<file path="config.mk">
export PLATFORM = ihp-sg13g2
export DESIGN_NAME = commit_trace_buffer_flat
export DESIGN_NICKNAME = d
export VERILOG_FILES = /design/src/rtl/commit_trace_buffer_if.sv /design/src/rtl/commit_trace_buffer.sv /design/src/flat_wrapper.sv
export SDC_FILE = /design/constraint.sdc
export NUM_CORES = 2
export LEC_CHECK = 0
export BUFFER_PORTS_ARGS = -buffer_cell sg13g2_buf_4
export CAP_MARGIN = 20
export CELL_PAD_IN_SITES_DETAIL_PLACEMENT = 2
export CELL_PAD_IN_SITES_GLOBAL_PLACEMENT = 2
export CORE_MARGIN = 17
export CORE_UTILIZATION = 44
export DETAILED_ROUTE_END_ITERATION = 7
export PLACE_DENSITY_LB_ADDON = 0.05
export SETUP_SLACK_MARGIN = 0.1
export SLEW_MARGIN = 20
export SYNTH_ARGS = -nofsm -noshare
export SYNTH_HDL_FRONTEND = slang
export SYNTH_SLANG_ARGS = --single-unit
</file>
<file path="constraint.sdc">
create_clock -name clk -period 2.7 [get_ports clk]
set_clock_uncertainty 0.15 [all_clocks]
set_input_delay 0.135 -clock clk [delete_from_list [all_inputs] [get_ports clk]]
set_output_delay 0.135 -clock clk [all_outputs]
set_load 0.05 [all_outputs]
</file>
<file path="src/rtl/commit_trace_buffer_if.sv">
// Commit-trace tap and debug read port shared by the CPU side and the trace buffer.
interface commit_trace_buffer_if #(
  parameter int DATA_W = 32,
  parameter int DM_AW  = 32,
  parameter int TS_W   = 16
);
  localparam int ENTRY_W = 2 + TS_W + 5 + 2 * DATA_W + DM_AW;

  logic [31:0]        pc;
  logic               rf_we;
  logic [4:0]         rf_waddr;
  logic [DATA_W-1:0]  rf_wdata;
  logic               dm_we;
  logic [DM_AW-1:0]   dm_addr;
  logic [DATA_W-1:0]  dm_wdata;
  logic               rd_req;
  logic               rd_valid;
  logic [ENTRY_W-1:0] rd_entry;

  modport master (
    output pc, rf_we, rf_waddr, rf_wdata, dm_we, dm_addr, dm_wdata, rd_req,
    input  rd_valid, rd_entry
  );

  modport slave (
    input  pc, rf_we, rf_waddr, rf_wdata, dm_we, dm_addr, dm_wdata, rd_req,
    output rd_valid, rd_entry
  );
endinterface

</file>
<file path="src/rtl/commit_trace_buffer.sv">
// Timestamped commit-trace buffer for the single-cycle MIPS CPU: captures register-file
// writes and stores, with stop-when-full, circular and PC-triggered post-capture modes.
module commit_trace_buffer #(
  parameter int DATA_W = 32,
  parameter int DM_AW  = 32,
  parameter int DEPTH  = 16,
  parameter int TS_W   = 16,
  parameter int PCNT_W = 8
) (
  input  logic                     clk,
  input  logic                     rst,
  input  logic                     en,
  input  logic                     clr,
  input  logic [1:0]               mode,
  input  logic [31:0]              trig_pc,
  input  logic [PCNT_W-1:0]        post_cnt,
  commit_trace_buffer_if.slave     bus,
  output logic [$clog2(DEPTH):0]   count,
  output logic                     full,
  output logic                     empty,
  output logic                     overflow,
  output logic [1:0]               state
);
  localparam int AW      = $clog2(DEPTH);
  localparam int ENTRY_W = 2 + TS_W + 5 + 2 * DATA_W + DM_AW;

  typedef enum logic [1:0] {
    IDLE    = 2'd0,
    ARMED   = 2'd1,
    CAPTURE = 2'd2,
    FROZEN  = 2'd3
  } state_t;

  state_t              state_q, state_d;
  logic [1:0]          mode_q;
  logic [PCNT_W-1:0]   post_q, post_d, post_eff;
  logic [TS_W-1:0]     ts;
  logic [ENTRY_W-1:0]  mem [DEPTH];
  logic [ENTRY_W-1:0]  entry;
  logic [AW-1:0]       wptr, rptr;
  logic [AW:0]         cnt;
  logic                event_c, trig_hit, push, pop, is_full, circ, mem_we;

  assign event_c  = bus.rf_we | bus.dm_we;
  assign trig_hit = (state_q == ARMED) && (bus.pc == trig_pc);
  assign push     = en && !clr && event_c && ((state_q == CAPTURE) || trig_hit);
  assign pop      = bus.rd_req && (cnt != '0);
  assign is_full  = (cnt == (AW+1)'(DEPTH));
  assign circ     = (mode_q == 2'd1);
  assign post_eff = (post_cnt == '0) ? PCNT_W'(1) : post_cnt;
  assign mem_we   = push && (!is_full || pop || circ);

  assign entry = {bus.rf_we, bus.dm_we, ts,
                  {5{bus.rf_we}} & bus.rf_waddr,
                  {DATA_W{bus.rf_we}} & bus.rf_wdata,
                  {DM_AW{bus.dm_we}} & bus.dm_addr,
                  {DATA_W{bus.dm_we}} & bus.dm_wdata};

  // The trigger cycle's own event counts toward the post-trigger budget.
  always_comb begin
    state_d = state_q;
    post_d  = post_q;
    if (clr) begin
      state_d = IDLE;
    end else begin
      case (state_q)
        IDLE:    if (en) state_d = (mode == 2'd2) ? ARMED : CAPTURE;
        ARMED: begin
          if (!en) begin
            state_d = IDLE;
          end else if (trig_hit) begin
            post_d  = post_eff - PCNT_W'(event_c);
            state_d = (post_eff == PCNT_W'(event_c)) ? FROZEN : CAPTURE;
          end
        end
        CAPTURE: begin
          if (!en) begin
            state_d = IDLE;
          end else if (mode_q == 2'd2 && push) begin
            post_d = post_q - PCNT_W'(1);
            if (post_q == PCNT_W'(1)) state_d = FROZEN;
          end
        end
        default: state_d = state_q;
      endcase
    end
  end

  always_ff @(posedge clk) begin
    if (rst) begin
      state_q      <= IDLE;
      mode_q       <= '0;
      post_q       <= '0;
      ts           <= '0;
      wptr         <= '0;
      rptr         <= '0;
      cnt          <= '0;
      overflow     <= 1'b0;
      bus.rd_valid <= 1'b0;
      bus.rd_entry <= '0;
    end else begin
      ts           <= ts + 1'b1;
      state_q      <= state_d;
      post_q       <= post_d;
      bus.rd_valid <= 1'b0;
      if (state_q == IDLE && en && !clr) mode_q <= (mode == 2'd3) ? 2'd0 : mode;
      if (clr) begin
        wptr     <= '0;
        rptr     <= '0;
        cnt      <= '0;
        overflow <= 1'b0;
      end else begin
        if (pop) begin
          bus.rd_valid <= 1'b1;
          bus.rd_entry <= mem[rptr];
        end
        // A pop in the same cycle always makes room, so push+pop never overflows.
        if (push && pop) begin
          wptr <= wptr + 1'b1;
          rptr <= rptr + 1'b1;
        end else if (push) begin
          if (!is_full) begin
            wptr <= wptr + 1'b1;
            cnt  <= cnt + 1'b1;
          end else if (circ) begin
            wptr     <= wptr + 1'b1;
            rptr     <= rptr + 1'b1;
            overflow <= 1'b1;
          end else begin
            overflow <= 1'b1;
          end
        end else if (pop) begin
          rptr <= rptr + 1'b1;
          cnt  <= cnt - 1'b1;
        end
      end
    end
  end

  always_ff @(posedge clk) begin
    if (mem_we) mem[wptr] <= entry;
  end

  assign count = cnt;
  assign full  = is_full;
  assign empty = (cnt == '0);
  assign state = state_q;
endmodule

</file>
<file path="src/flat_wrapper.sv">
// flat-port wrapper written by rule: the top's interface ports become plain ports
module commit_trace_buffer_flat 
#(
  parameter int DATA_W = 32,
  parameter int DM_AW  = 32,
  parameter int DEPTH  = 16,
  parameter int TS_W   = 16,
  parameter int PCNT_W = 8
)
  (clk, rst, en, clr, mode, trig_pc, post_cnt, count, full, empty, overflow, state, bus_pc, bus_rf_we, bus_rf_waddr, bus_rf_wdata, bus_dm_we, bus_dm_addr, bus_dm_wdata, bus_rd_req, bus_rd_valid, bus_rd_entry);
  commit_trace_buffer_if #(.DATA_W(DATA_W), .DM_AW(DM_AW), .TS_W(TS_W)) bus_i ();
  input  logic clk;
  input  logic rst;
  input  logic en;
  input  logic clr;
  input  logic [1:0] mode;
  input  logic [31:0] trig_pc;
  input  logic [PCNT_W-1:0] post_cnt;
  output logic [$clog2(DEPTH):0] count;
  output logic full;
  output logic empty;
  output logic overflow;
  output logic [1:0] state;
  input wire logic [$bits(bus_i.pc)-1:0] bus_pc;
  input wire logic [$bits(bus_i.rf_we)-1:0] bus_rf_we;
  input wire logic [$bits(bus_i.rf_waddr)-1:0] bus_rf_waddr;
  input wire logic [$bits(bus_i.rf_wdata)-1:0] bus_rf_wdata;
  input wire logic [$bits(bus_i.dm_we)-1:0] bus_dm_we;
  input wire logic [$bits(bus_i.dm_addr)-1:0] bus_dm_addr;
  input wire logic [$bits(bus_i.dm_wdata)-1:0] bus_dm_wdata;
  input wire logic [$bits(bus_i.rd_req)-1:0] bus_rd_req;
  output wire logic [$bits(bus_i.rd_valid)-1:0] bus_rd_valid;
  output wire logic [$bits(bus_i.rd_entry)-1:0] bus_rd_entry;
  assign bus_i.pc = bus_pc;
  assign bus_i.rf_we = bus_rf_we;
  assign bus_i.rf_waddr = bus_rf_waddr;
  assign bus_i.rf_wdata = bus_rf_wdata;
  assign bus_i.dm_we = bus_dm_we;
  assign bus_i.dm_addr = bus_dm_addr;
  assign bus_i.dm_wdata = bus_dm_wdata;
  assign bus_i.rd_req = bus_rd_req;
  assign bus_rd_valid = bus_i.rd_valid;
  assign bus_rd_entry = bus_i.rd_entry;
  commit_trace_buffer #(.DATA_W(DATA_W), .DM_AW(DM_AW), .DEPTH(DEPTH), .TS_W(TS_W), .PCNT_W(PCNT_W)) u_core (.clk(clk), .rst(rst), .en(en), .clr(clr), .mode(mode), .trig_pc(trig_pc), .post_cnt(post_cnt), .bus(bus_i), .count(count), .full(full), .empty(empty), .overflow(overflow), .state(state));
endmodule
</file>
==> results.yml <==
drt:
  drtIter0Drc: 1779
  pre_repair_dr_iteration_count: 5
  vias: 54950
  route.detailed.wl_per_inst_um: 40.17
  final_antenna_net_count: 0
  dr.max_layer_used: "Metal5"
  metal4_length_um: 1316
  number_of_drc_violations_after_detailed_routing: 0
  drt-vias-per-instance: 5.927
  metal3_wirelength_um: 171800
  finalWirelength_um: 372400
  wl_metal2_um: 199300
power_and_ir_drop:
  p_sw_mw: 12.25
  power_leakage_nw: 12750
  powerDensity_mw_per_mm2: 358.2
  share_clk_of_total_power_pct: 37.3
  irDropWorstVdd_v: 0.006157
  comb_power_share_pct: 7.6
  pwr-share-seq_pct: 55.1
  swShare_pct: 16.02
  design_power_total_mw: 76.47
  internal-power_mw: 64.21
placed_design:
  gpl.final_weighted_congestion: 0.5075
  io_buffer_count: 311
  dpl.hpwl_um: 276700
  dpl-instance-area_mm2: 0.1949
setup_path:
  worst-setup-path-type: "in -> reg"
  cp_arrival_ns: 2.83
  crit-reg2reg-launch: "u_core.count[1]"
  critPathCaptureType: "register"
  critical_path.startpoint_type: "primary input"
  worst_ep_required_time_ns: 2.90
  critical_path.max_fanout: 3
  launch_point_of_the_worst_path: "trig_pc[19]"
finish:
  fin_area_mm2: 0.2135
  multi_input_comb_area_mm2: 0.06450
  layout.area.seq_mm2: 0.1012
  drive_above_1_share_pct: 11.44
  finish.net_count: 9445
  antenna_cells_inserted: 0
  fillCellCount: 21120
  flow.area_growth_from_synthesis_pct: 22.34
worst_hold_path:
  hold_path_startpoint: "u_core.bus.rd_entry[108]"
  worst_hold_path_type: "reg -> reg"
yosys:
  mux_contribution_to_synthesized_area_pct: 32.88
  synth-xor-area-share_pct: 0.3743
  most_repeated_cell_in_the_gate_level_netlist_after_synthesis: "dfrbpq_1"
  synth_flop_cell: "dfrbpq_1"
  post-synth-top-area-cell: "dfrbpq_1"
  post_synth_instance_area_mm2: 0.1745
  synth.yosys.seq_area_share_pct: 57.99
  netlist_top_cells_count: "dfrbpq_1 (2066), mux2_1 (1913), mux4_1 (595)"
  synth_area_leaders: "dfrbpq_1 (58%), mux2_1 (20%), mux4_1 (13%)"
  synth.top_cell.area_share_pct: 57.99
  postSynthAreaPerCell_um2: 28.59
  netlist_instances: 6104
  synth-compound-area-share_pct: 0.9813
  main_combinational_cell_family_by_area_after_synthesis: "multiplexers"
  synth_seq_cells: 2066
  synth_simple_gate_area_share_pct: 2.716
  synth_warnings: 1
  synth.distinct_cells: 35
global_route:
  grt_pass1_wl_um: 549100
  grt_max_degree: 17
  number_of_global_route_vias_before_repair: 64460
  globalRouteTotalUtil_pct: 10.68
  grt_antenna_before_repair: 0
  overflow: 0
clock_network:
  tritoncts.num_buffers: 340
  clk_path_buf_depth: 4
  numClockSinks: 2066
  later_pin_clock_latency_in_the_skew_report_ns: 0.47
  htree_levels: 6
  cts.reportedPaths.clkPinSlew_ns: 0.03
  cts_tree: "built"
  clock_tree.root_cell: "buf_16"
sta:
  drv_fanout: 1
  rsz_0062_raised_after_global_routing: "no"
  finalMaxSlewViolations: 0
  slew_headroom_pct: 75.26
  timing.final.crit_period_ns: 2.636
  final_min_period_over_clock_period_pct: 97.63
  max_freq_mhz: 379.4
  timing.final.setup_violations: 0
  hold_ws_ns: 0.1449
  worst_slew_pin_slew_ns: 0.6202
  hold_viol_final: 0
  fin_tns_setup_ns: 0
status:
  run_status: "complete, but fails checks"
  failing_checks: "max-fanout violations"
floorplanning:
  core.rowCount: 166
  core_region_area_mm2: 0.3949
  die-area_mm2: 0.4406
  taps: 0
  chipWidth_um: 663.8
  io_pins: 312
  die_y_um: 663.8
  start_util_pct: 44.20
run:
  max_cap_violations: 0
## cell type report
class / count / area share [%]
Sequential cell: 2066 / 47.40
Multi-Input combinational cell: 3302 / 30.21
Timing Repair Buffer: 1468 / 7.881
Clock buffer: 350 / 7.436
Tie cell: 2066 / 7.023
Inverter: 19 / 0.04844
## layout by cell type (no fill, tap or decap), types with 150 or more instances in the layout
master         count
dfrbpq_1        2066
tiehi           2066
mux2_1          1913
buf_1            608
mux4_1           595
buf_4            458
buf_16           355
nand2_1          257
buf_2            185
dlygate4sd3_1    157
a21oi_1          150
## timing repair
item / in CTS / in global routing
setup buffers: 4 / 10
pin swaps: 1 / 4
endpoints found under the hold margin: 1186 / 3
hold buffers: 153 / 5
endpoints found under the setup margin: 170 / 1178
resized for setup: 0 / 18
## worst paths after layout
| path | end | slack (ns) | cells past startpoint |
|---|---|---|---|
| setup / recovery | u_core.count[2] | 0.06 | 13 |
| hold reg to reg | u_core.bus.rd_entry[108] | 0.14 | 2 |
| setup reg to reg | u_core.count[2] | 0.24 | 10 |
| hold / removal | u_core.bus.rd_entry[108] | 0.14 | 2 |
## per-layer routing
layer	track usage (%)	vias to the layer above
Metal5	0	-
Metal3	18.15	200
Metal1	-	28910
Metal4	0.009256	2
Metal2	25.17	25840
## metrics by stage
stage | utilization, % | setup WS [ns] | instances
2_1_floorplan | - | 0.5230 | 8169
3_3_place_gp | 49.36 | -0.1624 | 8750
3_5_place_dp | 49.36 | -0.1688 | 8750
4_1_cts | 54.02 | 0.1072 | 9257
5_1_grt | 54.07 | 0.06579 | 9271
6_report | 54.07 | 0.06395 | 9271
## sequential cells by signal, indices dropped and copies added (netlist names), 4 cells and up
name	cells
u_core.mem	1904
u_core.bus.rd_entry	119
u_core.ts	16
u_core.post_q	8
u_core.count	5
u_core.rptr	4
u_core.wptr	4
## logic make-up (layout without fill, tap and decap cells)
logic type | Yosys count | count (layout)
DFF | 2066 | 2066
buffers and inverters | 735 | 1837
other | 1 | 2066
AOI/OAI and AO/OA | 184 | 184
xor gates and xnor gates | 45 | 45
and+or+nand+nor | 565 | 565
muxes | 2508 | 2508
## power by group through the flow
stage | logic [mW] | registers (mW) | clock network, mW
after floorplan | 4.14 | 42.5 | 0
final | 5.81 | 42.1 | 28.5
after detailed placement | 5.60 | 42.4 | 0
after global routing | 6.19 | 42.1 | 29.9
after CTS | 5.77 | 42.1 | 28.8
after global placement | 5.56 | 42.4 | 0
## worst max-delay path, stage by stage
cell	delay [ns]
dlygate4sd3_1	0.36
buf_4	0.08
xor2_1	0.09
nor2_1	0.10
dlygate4sd3_1	0.41
nand4_1	0.17
buf_2	0.14
o21ai_1	0.12
dlygate4sd3_1	0.41
nand3_1	0.16
o21ai_1	0.14
dlygate4sd3_1	0.39
and3_1	0.12
Note: power is estimated with default switching activity, not from simulation.
